### config.mk
export PLATFORM = ihp-sg13g2
export DESIGN_NAME = counter_necv
export DESIGN_NICKNAME = d
export VERILOG_FILES = /design/src/rtl/counter_necv_pkg.sv /design/src/rtl/counter_necv.sv
export SDC_FILE = /design/constraint.sdc
export NUM_CORES = 1
export LEC_CHECK = 0
export ABC_AREA = 1
export ABC_CLOCK_PERIOD_IN_PS = 800
export BUFFER_PORTS_ARGS = -buffer_cell sg13g2_buf_1
export CORE_AREA = 20 20 83 86
export DETAILED_ROUTE_END_ITERATION = 10
export DIE_AREA = 0 0 103 106
export GPL_ROUTABILITY_DRIVEN = 0
export PLACE_DENSITY = 0.44
export SYNTH_ARGS = -nofsm -noshare
export SYNTH_HDL_FRONTEND = slang
export SYNTH_SLANG_ARGS = --single-unit
### constraint.sdc
create_clock -name iCLK -period 0.8 [get_ports iCLK]
set_input_delay 0.04 -clock iCLK [delete_from_list [all_inputs] [get_ports iCLK]]
set_output_delay 0.04 -clock iCLK [all_outputs]
set_load 0.1 [all_outputs]
### src/rtl/counter_necv_pkg.sv
// Shared helpers for counter_necv: width masks used to derive parameter-dependent constants.
package counter_necv_pkg;

    localparam int unsigned WL_MIN = 1;
    localparam int unsigned WL_MAX = 32;

    function automatic logic [31:0] width_mask(input int unsigned wl);
        logic [31:0] r_mask;
        if (wl >= 32)
            r_mask = '1;
        else
            r_mask = (32'd1 << wl) - 32'd1;
        return r_mask;
    endfunction

    function automatic logic iv_overflows(input int unsigned wl, input logic [31:0] iv);
        return (iv & ~width_mask(wl)) != 32'd0;
    endfunction

endpackage

### src/rtl/counter_necv.sv
// Generic up-counter with synchronous reset/clear to IV, count enable and
// a combinational terminal-count flag decoded straight from the register.
module counter_necv
    import counter_necv_pkg::*;
#(
    parameter int unsigned WL = 8,
    parameter int unsigned IV = 0
) (
    input  logic          iCLK,
    input  logic          iRST,
    input  logic          iCLR,
    input  logic          iEN,
    output logic [WL-1:0] oCNT,
    output logic          oTC
);

    localparam logic [WL-1:0] IV_T         = WL'(IV);
    localparam logic [WL-1:0] TC_VAL       = '1;
    localparam bit            IV_TRUNCATED = iv_overflows(WL, IV);

    if ((WL < WL_MIN) || (WL > WL_MAX)) begin : g_bad_wl
        $error("counter_necv: WL=%0d outside 1..32", WL);
    end

    // An oversized IV is legal; only its low WL bits reach IV_T.
    if (IV_TRUNCATED) begin : g_iv_truncated
    end

    logic [WL-1:0] r_cnt;
    logic          w_load_iv;

    assign w_load_iv = iRST | iCLR;

    always_ff @(posedge iCLK) begin
        if (w_load_iv)
            r_cnt <= IV_T;
        else if (iEN)
            r_cnt <= r_cnt + 1'b1;
    end

    assign oCNT = r_cnt;
    assign oTC  = (r_cnt == TC_VAL);

endmodule

After elaboration in Yosys (flattened, before gate mapping)
Cells that the tools add are included.
{ "word_totals": {"register_bits": 8, "latchBits": 0, "mem_bits_rw": 0, "mem_bits_ro": 0, "inputBits": 4, "output_inout_bits": 9, "elab_cells": 4, "n_memories": 0} }
{ "op_classes": {"add_sub_neg": 1, "mul": 0, "div_mod_pow": 0, "order_cmp": 0, "n_eq_ne": 1, "shifts": 0, "n_mux": 0, "bitwise_logic": 1, "reduce_logical": 0} }
{ "ops": {"columns": ["operator", "count"], "rows": [
  ["8-bit by 1-bit adder with 8-bit output (second input constant)", 1],
  ["8-bit == test (second input constant)", 1],
  ["1-bit bitwise OR", 1]
]} }

Logic depth before layout (Yosys ltp)
Gate-level depths: netlist of the first run.
{ "depth": {"ltp_word": 1, "depth_mapped": 6} }

Worst setup path after synthesis of the first run
No wires, ideal clock.
{ "synth_path": {"path_kind": "register to output", "from": "reg r_cnt[0] (netlist: oCNT[0])", "to": "out oTC", "arrival_time_ps": 1989, "setup_slack_ps": -1229, "path_stages_with_launch": 3, "cell_sequence": "dfrbpq_1 nand3_1 nor4_1"} }
{ "synth_via": {"elab_chain_cells": 1} }
{ "synth_lines": {"columns": ["element", "line_no", "source"], "rows": [
  ["from (decl)", "counter_necv.sv:29", "logic [WL-1:0] r_cnt;"],
  ["from (signal assigned)", "counter_necv.sv:38", "r_cnt <= r_cnt + 1'b1;"],
  ["8-bit == test", "counter_necv.sv:42", "assign oTC = (r_cnt == TC_VAL);"],
  ["to (decl)", "counter_necv.sv:14", "output logic oTC"]
]} }
Every way passes these cells.

Worst setup path in the final report of the first run
{ "layout_path": {"from": "reg r_cnt[2] (netlist: oCNT[2])", "to": "out oTC"} }
The elaborated chain is that of the path after synthesis.

==> impl_metrics.tcl, run 1 <==
set metrics [dict create \
    synth-compound-area-share_pct 2.44 \
    fmax_mhz 1130 \
    max-cap-violations 0 \
    start_util_pct 19.7 \
    cts_sinks 8 \
    ctsHoldBuffers 0 \
    cp-start-kind "flip-flop" \
    synth_xor_area_share_pct 0 \
    rsz0062_at_grt "true" \
    cts_tree "built" \
    fin_crit_sh_pct 111 \
    netlist.area_leader.share_pct 52.8 \
    min_path_type "in -> reg" \
    globalRouteOverflowTotal 0 \
    slew_headroom_pct 93.9 \
    netlist_top_cells_area "dfrbpq_1 (53%), nor2_1 (8.8%), nand2_1 (6.8%)" \
    hold_viol 0 \
    numCtsBuffers 3 \
    fin_tns_setup_ps -281 \
    critPathMaxFanout 2 \
    grt_max_degree 5 \
    track_usage_pct 2.08 \
    pin_count 13 \
    dpl-instance-area_um2 1040 \
    power_leakage_nw 166 \
    drive_above_1_share_pct 35.2 \
    final_nets 94 \
    ys_types 16 \
    clock_skew_ps 5.71 \
    die-width_um 103 \
    routed_wirelength_um 1500 \
    vdd_drop_max_uv 2880 \
    drtIter0Drc 12 \
    area_growth_pct 52.3 \
    ant_nets 0 \
    taps 0 \
    slew_viol_final 0 \
    synth.largest_area_cell "dfrbpq_1" \
    nFillCells 279 \
    die_area_um2 10900 \
    finalCriticalPeriod_ps 885 \
    layout_setup_ws_ps -84.8 \
    wl_per_cell_um 17.1 \
    drv_fanout 0 \
    violations "setup timing" \
    largest_reg_flops 8 \
    netlist_instances 51 \
    vias 393 \
    antenna_cells 0 \
    rows 16 \
    cp-end-kind "primary output" \
    clock_latency_ps 150 \
    via_per_inst 4.47 \
    synth_comb_area_leader "simple AND/OR/NAND/NOR gates" \
    antenna_found_initial 0 \
    first_global_vias 415 \
    portBuffers 12 \
    yosysWarnings 1 \
    cts_root_buffer "buf_2" \
    final_area_um2 1130 \
    pre_cts_ws_ps -4.56 \
    clk_pin_slew_ps 50 \
    required_ps 760 \
    critPathArrivalTime_ps 840 \
    synthMuxAreaShare_pct 0 \
    setup_viol 4 \
    synthSimpleGateAreaFrac_pct 36.9 \
    synth_seq_cells 8 \
    place_hpwl_um 1220 \
    drt_pre_antenna_iters 4 \
    die_h_um 106 \
    grt_pass1_wl_um 2350 \
    core_area_um2 3770 \
    total_power_w 0.000745 \
    synth_area_um2 742 \
    tightest_slew_ps 152 \
    final_common_cell "buf_1" \
    seq_area_frac_synth_pct 52.8 \
    critical_path_class "reg -> out" \
    h-tree-depth 1 \
    drc 0 \
    status "finished with violations" \
    clock_path_buffers 2 \
    powerDensity_nw_per_um2 659 \
    syn_area_per_cell_um2 14.6 \
]
[synth_stat cells]
| master | count |
|---|---|
| inv_2 | 1 |
| o21ai_1 | 1 |
| nor4_1 | 1 |
| nor3_2 | 2 |
| nor2b_1 | 2 |
| nand2_1 | 7 |
| nor3_1 | 4 |
| a21oi_1 | 1 |
| inv_1 | 8 |
| tiehi | 1 |
| nand3_1 | 3 |
| nand2b_1 | 1 |
| nand2_2 | 1 |
| nor2b_2 | 1 |
| dfrbpq_1 | 8 |
| nor2_1 | 9 |
[worst max-delay path: stages (launching register included)]
cell      delay (ps)
dfrbpq_2         190
nand3_1          100
buf_2            100
nor4_2           150
buf_8            150
[power breakdown]
part / internal, W / switching, W / total (W)
clock: 0.0000741 / 0.0000850 / 0.000159
sequential: 0.000545 / 0.00000112 / 0.000546
combinational: 0.0000115 / 0.0000280 / 0.0000395
total: 0.000630 / 0.000114 / 0.000745
[path summary, 6_finish.rpt]
kind,start,end,slack [ps],cells past startpoint
hold / removal,iCLR,oCNT[6],90,4
hold reg to reg,oCNT[5],oCNT[5],320,2
setup / recovery,oCNT[2],oTC,-80,4
setup reg to reg,oCNT[2],oCNT[6],-70,7
[cells by family after synthesis]
group | count (synthesis)
compound gates | 2
buf+inv | 9
flops | 8
other cells | 1
simple gates | 31
[cell type report]
class                   instances  area (um2)  area share (%)
inverters                       9        50.8            4.49
flip-flops and latches          8         406            36.0
tie cells                       8        58.1            5.14
repair buffers                 27         274            24.2
clock buffers                   3        27.2            2.41
multi-input cells              33         314            27.8
[per-stage QoR]
step           std cells  utilization (%)  hold WS (ps)
3_5_place_dp          78             27.6           264
6_report              88             30.0          92.2
2_1_floorplan         58                -           164
3_3_place_gp          78             27.6           259
5_1_grt               88             30.0           112
4_1_cts               88             29.8          93.8
[metal layers]
layer   track usage [%]  wire length (um)  vias up
Metal4                0                34        0
Metal2             4.92               762      157
Metal3             3.59               707        5
Metal1                -                 -      231
Metal5                0                 0        -
[timing repair]
action / in CTS / in global routing
cloned: 0 / 0
resized for setup: 1 / 2
setup buffers: 7 / 1
pin swaps: 3 / 1
endpoints found under the setup margin: 3 / 6
Note: power is estimated with default switching activity, not from simulation.
==> inputs of run 2 (changes only) <==
==> constraint.sdc (replaced) <==
create_clock -name iCLK -period 0.8 [get_ports iCLK]
set_input_delay 0.04 -clock iCLK [delete_from_list [all_inputs] [get_ports iCLK]]
set_output_delay 0.04 -clock iCLK [all_outputs]
set_load 0.01 [all_outputs]
==> impl_metrics.tcl, run 2 (same netlist as run 1, synthesis figures left out) <==
set metrics [dict create \
    status "finished with violations" \
    violations "setup timing" \
    critPathArrivalTime_ps 870 \
    cp-start-kind "flip-flop" \
    fin_util_pct 28.6 \
    register_area_um2 397 \
    area_growth_pct 45.2 \
    worst-path-buf-inv 1 \
    grt_max_degree 5 \
    vdd_drop_max_uv 2450 \
    layout_common_cells "buf_1 (25), inv_1 (8), nor2_1 (8), buf_2 (8), tiehi (8)" \
    required_ps 850 \
    ant_nets 0 \
    die-width_um 103 \
    numCtsBuffers 3 \
    finalCriticalPeriod_ps 819 \
    power_leakage_nw 167 \
    rsz0062_at_grt "true" \
    globalRouteOverflowTotal 0 \
    h-tree-depth 1 \
    cts_sinks 8 \
    layout_setup_ws_ps -18.5 \
    portBuffers 12 \
    critical_path_class "reg -> reg" \
    core_area_um2 3770 \
    first_global_vias 450 \
    cp_top_family "simple AND/OR/NAND/NOR gates" \
    drtIter0Drc 6 \
    die_area_um2 10900 \
    place_hpwl_um 1240 \
    clk_pin_slew_ps 50 \
    track_usage_pct 2.27 \
    clock_skew_ps 5.12 \
    worstPathCellList "nand3_1 -> buf_2 -> nor3_2 -> nand3_1 -> nand2_1 -> nor2_1" \
    rows 16 \
    pin_count 13 \
    cpMostUsedCell "nand3_1" \
    clock_path_buffers 2 \
    final_area_um2 1080 \
    largest_reg_flops 8 \
    drt_pre_antenna_iters 2 \
    total_power_w 0.000735 \
    antenna_found_initial 0 \
    routed_wirelength_um 1510 \
    hold_viol 0 \
    fin_crit_sh_pct 102 \
    drive_above_1_share_pct 22.0 \
    setup_viol 3 \
    via_per_inst 4.42 \
    tightest_slew_ps 143 \
    slowest_delay_ps 190 \
    slew_viol_final 0 \
    slew_headroom_pct 94.3 \
    cp-end-kind "flip-flop" \
    cpMaxStageDelayCell "dfrbpq_2" \
    max-cap-violations 0 \
    final_common_cell "buf_1" \
    drc 0 \
    taps 0 \
    multiInputGateArea_um2 318 \
    grt_pass1_wl_um 2560 \
    critPathMaxFanout 4 \
    antenna_cells 0 \
    vias 402 \
    die_h_um 106 \
    final_nets 97 \
    dpl-instance-area_um2 974 \
    wl_per_cell_um 16.6 \
    powerDensity_nw_per_um2 682 \
    cts_tree "built" \
    clock_latency_ps 160 \
    fmax_mhz 1220 \
    start_util_pct 19.7 \
    nFillCells 281 \
    drv_fanout 0 \
    ctsHoldBuffers 0 \
    cts_root_buffer "buf_2" \
    min_path_type "in -> reg" \
]
==> run 2: cell count changes in the layout (fill, tap and decap cells not counted), moves of 3 or more <==
cell / previous run / this run
dfrbpq_2: 8 / 3
dfrbpq_1: 0 / 5
buf_4: 8 / 0
buf_1: 16 / 25
buf_2: 5 / 8
==> run 2: report_power, final <==
part           switching, W  internal, W
Sequential      0.000000986     0.000544
Combinational     0.0000185   0.00000978
Clock             0.0000878    0.0000742
==> run 2: routing by layer <==
layer   GRT usage (%)  routed length, um  share of wire [%]
Metal3           4.05                788                 52
Metal5              0                  0                  0
Metal2           5.20                713                 47
Metal4              0                 11               0.73
==> run 2: area by class of cell <==
type	count	share of cell area [%]
Timing Repair Buffer	30	21.0
Tie cell	8	5.39
Multi-Input combinational cell	33	29.5
Inverter	9	4.71
Clock buffer	3	2.53
Sequential cell	8	36.9
==> run 2: final timing paths <==
path / from / end / depth (start not counted) / slack [ps]
max reg2reg: oCNT[2] / oCNT[7] / 6 / -20
max: oCNT[2] / oCNT[7] / 6 / -20
min reg2reg: oCNT[5] / oCNT[5] / 3 / 370
min: iCLR / oCNT[6] / 4 / 80
==> run 2: worst register-to-register path, stage by stage (launching register included) <==
cell and delay (ps):
dfrbpq_2 190, nand3_1 110, buf_2 110, nor3_2 130
nand3_1 100, nand2_1 50, nor2_1 40
==> run 2: stage by stage <==
step	TNS [ps]	hold slack (ps)	instances	setup slack (ps)
after global placement	-42.3	250	83	-21.9
final	-46.8	78.6	91	-18.5
after CTS	-247	73.3	91	-59.3
after detailed placement	-87.9	250	83	-30.9
after floorplan	0	164	58	36.7
after global routing	-463	72.9	91	-104
==> run 2: what timing repair did <==
item | 4_1_cts | 5_1_grt
resized for setup | 6 | 6
pin swaps | 4 | 3
setup buffers | 5 | 0
endpoints found under the setup margin | 5 | 8
==> inputs of run 3 (changes only) <==
--- a/config.mk
+++ b/config.mk
@@ -7,12 +7,12 @@
 export LEC_CHECK = 0
 export ABC_AREA = 1
 export ABC_CLOCK_PERIOD_IN_PS = 800
-export BUFFER_PORTS_ARGS = -buffer_cell sg13g2_buf_1
 export CORE_AREA = 20 20 83 86
 export DETAILED_ROUTE_END_ITERATION = 10
 export DIE_AREA = 0 0 103 106
+export DONT_BUFFER_PORTS = 1
 export GPL_ROUTABILITY_DRIVEN = 0
-export PLACE_DENSITY = 0.44
+export PLACE_DENSITY = 0.3
 export SYNTH_ARGS = -nofsm -noshare
 export SYNTH_HDL_FRONTEND = slang
 export SYNTH_SLANG_ARGS = --single-unit
==> impl_metrics.tcl, run 3 (same netlist as run 1, synthesis figures left out) <==
set metrics [dict create \
    track_usage_pct 2.35 \
    status "finished with violations" \
    finalCriticalPeriod_ps 833 \
    routed_wirelength_um 1560 \
    slew_viol_final 0 \
    die_area_um2 10900 \
    layout_setup_ws_ps -32.6 \
    drv_fanout 0 \
    vias 368 \
    critical_path_class "reg -> reg" \
    h-tree-depth 1 \
    fmax_mhz 1200 \
    die_h_um 106 \
    wl_metal3_um 659 \
    critPathArrivalTime_ps 880 \
    antenna_found_initial 0 \
    max-cap-violations 0 \
    slew_headroom_pct 94.3 \
    clock_latency_ps 150 \
    p_comb_share_pct 2.8 \
    largest_reg_flops 8 \
    required_ps 840 \
    wl_per_cell_um 19.5 \
    clk_pin_slew_ps 50 \
    portBuffers 0 \
    layout_common_cells "buf_1 (17), inv_1 (8), nor2_1 (8), tiehi (8), nand2_1 (6)" \
    cts_sinks 8 \
    final_nets 86 \
    start_util_pct 19.7 \
    grt_pass1_wl_um 2570 \
    power_leakage_nw 173 \
    cp-end-kind "flip-flop" \
    cp-start-kind "flip-flop" \
    ant_nets 0 \
    ctsHoldBuffers 0 \
    drc 0 \
    tightest_slew_ps 144 \
    clock_skew_ps 0.146 \
    setup_viol 4 \
    numCtsBuffers 3 \
    globalRouteOverflowTotal 0 \
    first_global_vias 420 \
    wl_metal4_um 7 \
    internal-power_w 0.000623 \
    switchingPower_w 0.000105 \
    hold_viol 0 \
    clock_path_buffers 2 \
    violations "setup timing" \
    vdd_drop_max_uv 3760 \
    wl_metal2_um 894 \
    critPathMaxFanout 4 \
    antenna_cells 0 \
    nFillCells 281 \
    drt_pre_antenna_iters 4 \
    cts_root_buffer "buf_2" \
    place_hpwl_um 1320 \
    pin_count 13 \
    drtIter0Drc 25 \
    seqPwrFrac_pct 74.9 \
    core_area_um2 3770 \
    die-width_um 103 \
    total_power_w 0.000728 \
    grt_max_degree 5 \
    via_per_inst 4.60 \
    taps 0 \
    switching_share_pct 14.4 \
    final_common_cell "buf_1" \
    drive_above_1_share_pct 22.5 \
    fin_util_pct 26.3 \
    p_clk_share_pct 22.3 \
    area_growth_pct 34.0 \
    min_path_type "in -> reg" \
    cts_tree "built" \
    rsz0062_at_grt "true" \
    fin_crit_sh_pct 104 \
    rows 16 \
    powerDensity_nw_per_um2 732 \
]
run 3: cell types whose count changed in the layout (fill, tap and decap cells not counted):
cell,before,now
buf_1,25,17
buf_2,8,5
dfrbpq_1,5,4
dfrbpq_2,3,4
run 3: cell type report:
type | instances | area (um2) | share of cell area, %
tie | 8 | 58.1 | 5.84
multi-input combinational | 33 | 318 | 31.9
clock buffer | 3 | 27.2 | 2.74
inverter | 9 | 50.8 | 5.11
sequential | 8 | 399 | 40.1
timing repair buffer | 19 | 142 | 14.2
run 3: what timing repair did:
| action | in CTS | in global routing |
|---|---|---|
| gates resized for setup | 6 | 4 |
| endpoints found under the hold margin | 0 | 0 |
| setup endpoints to repair | 5 | 6 |
| setup buffers | 1 | 0 |
| pin swaps | 1 | 3 |
run 3: path summary, 6_finish.rpt:
check	start	endpoint	slack, ps	depth (start not counted)
max reg2reg	oCNT[2]	oCNT[7]	-30	6
max	oCNT[2]	oCNT[7]	-30	6
min reg2reg	oCNT[6]	oCNT[6]	390	3
min	iEN	oCNT[0]	10	2
run 3: metal layers:
layer	GRT usage (%)	part of all wire [%]	up-vias
Metal5	0	0	-
Metal4	0	0.45	0
Metal3	3.95	42	2
Metal2	5.70	57	152
Metal1	-	-	214
run 3: critical path: stages (launching register included):
cell and delay [ps]:
dfrbpq_2 200, nand3_1 110, buf_2 100, nor3_2 130, nand3_1 100, nand2_1 50, nor2_1 40
run 3: per-stage QoR:
| step | instance area (um2) | setup slack (ps) | setup TNS (ps) | hold WS (ps) | instances |
|---|---|---|---|---|---|
| after CTS | 978 | -40.9 | -143 | 7.21 | 80 |
| final | 994 | -32.6 | -102 | 13.2 | 80 |
| after global placement | 924 | -51.2 | -140 | 179 | 76 |
| after floorplan | 793 | 36.7 | 0 | 164 | 58 |
| after detailed placement | 924 | -29.2 | -73.9 | 177 | 76 |
| after global routing | 994 | -104 | -527 | 15.1 | 80 |
run 3: power by group through the flow:
stage	Combinational (W)	Clock, W	Sequential, W
floorplan	0.0000122	0	0.000553
global placement	0.0000198	0	0.000552
CTS	0.0000198	0.000172	0.000545
detailed placement	0.0000197	0	0.000552
finish	0.0000201	0.000163	0.000545
global route	0.0000247	0.000193	0.000544
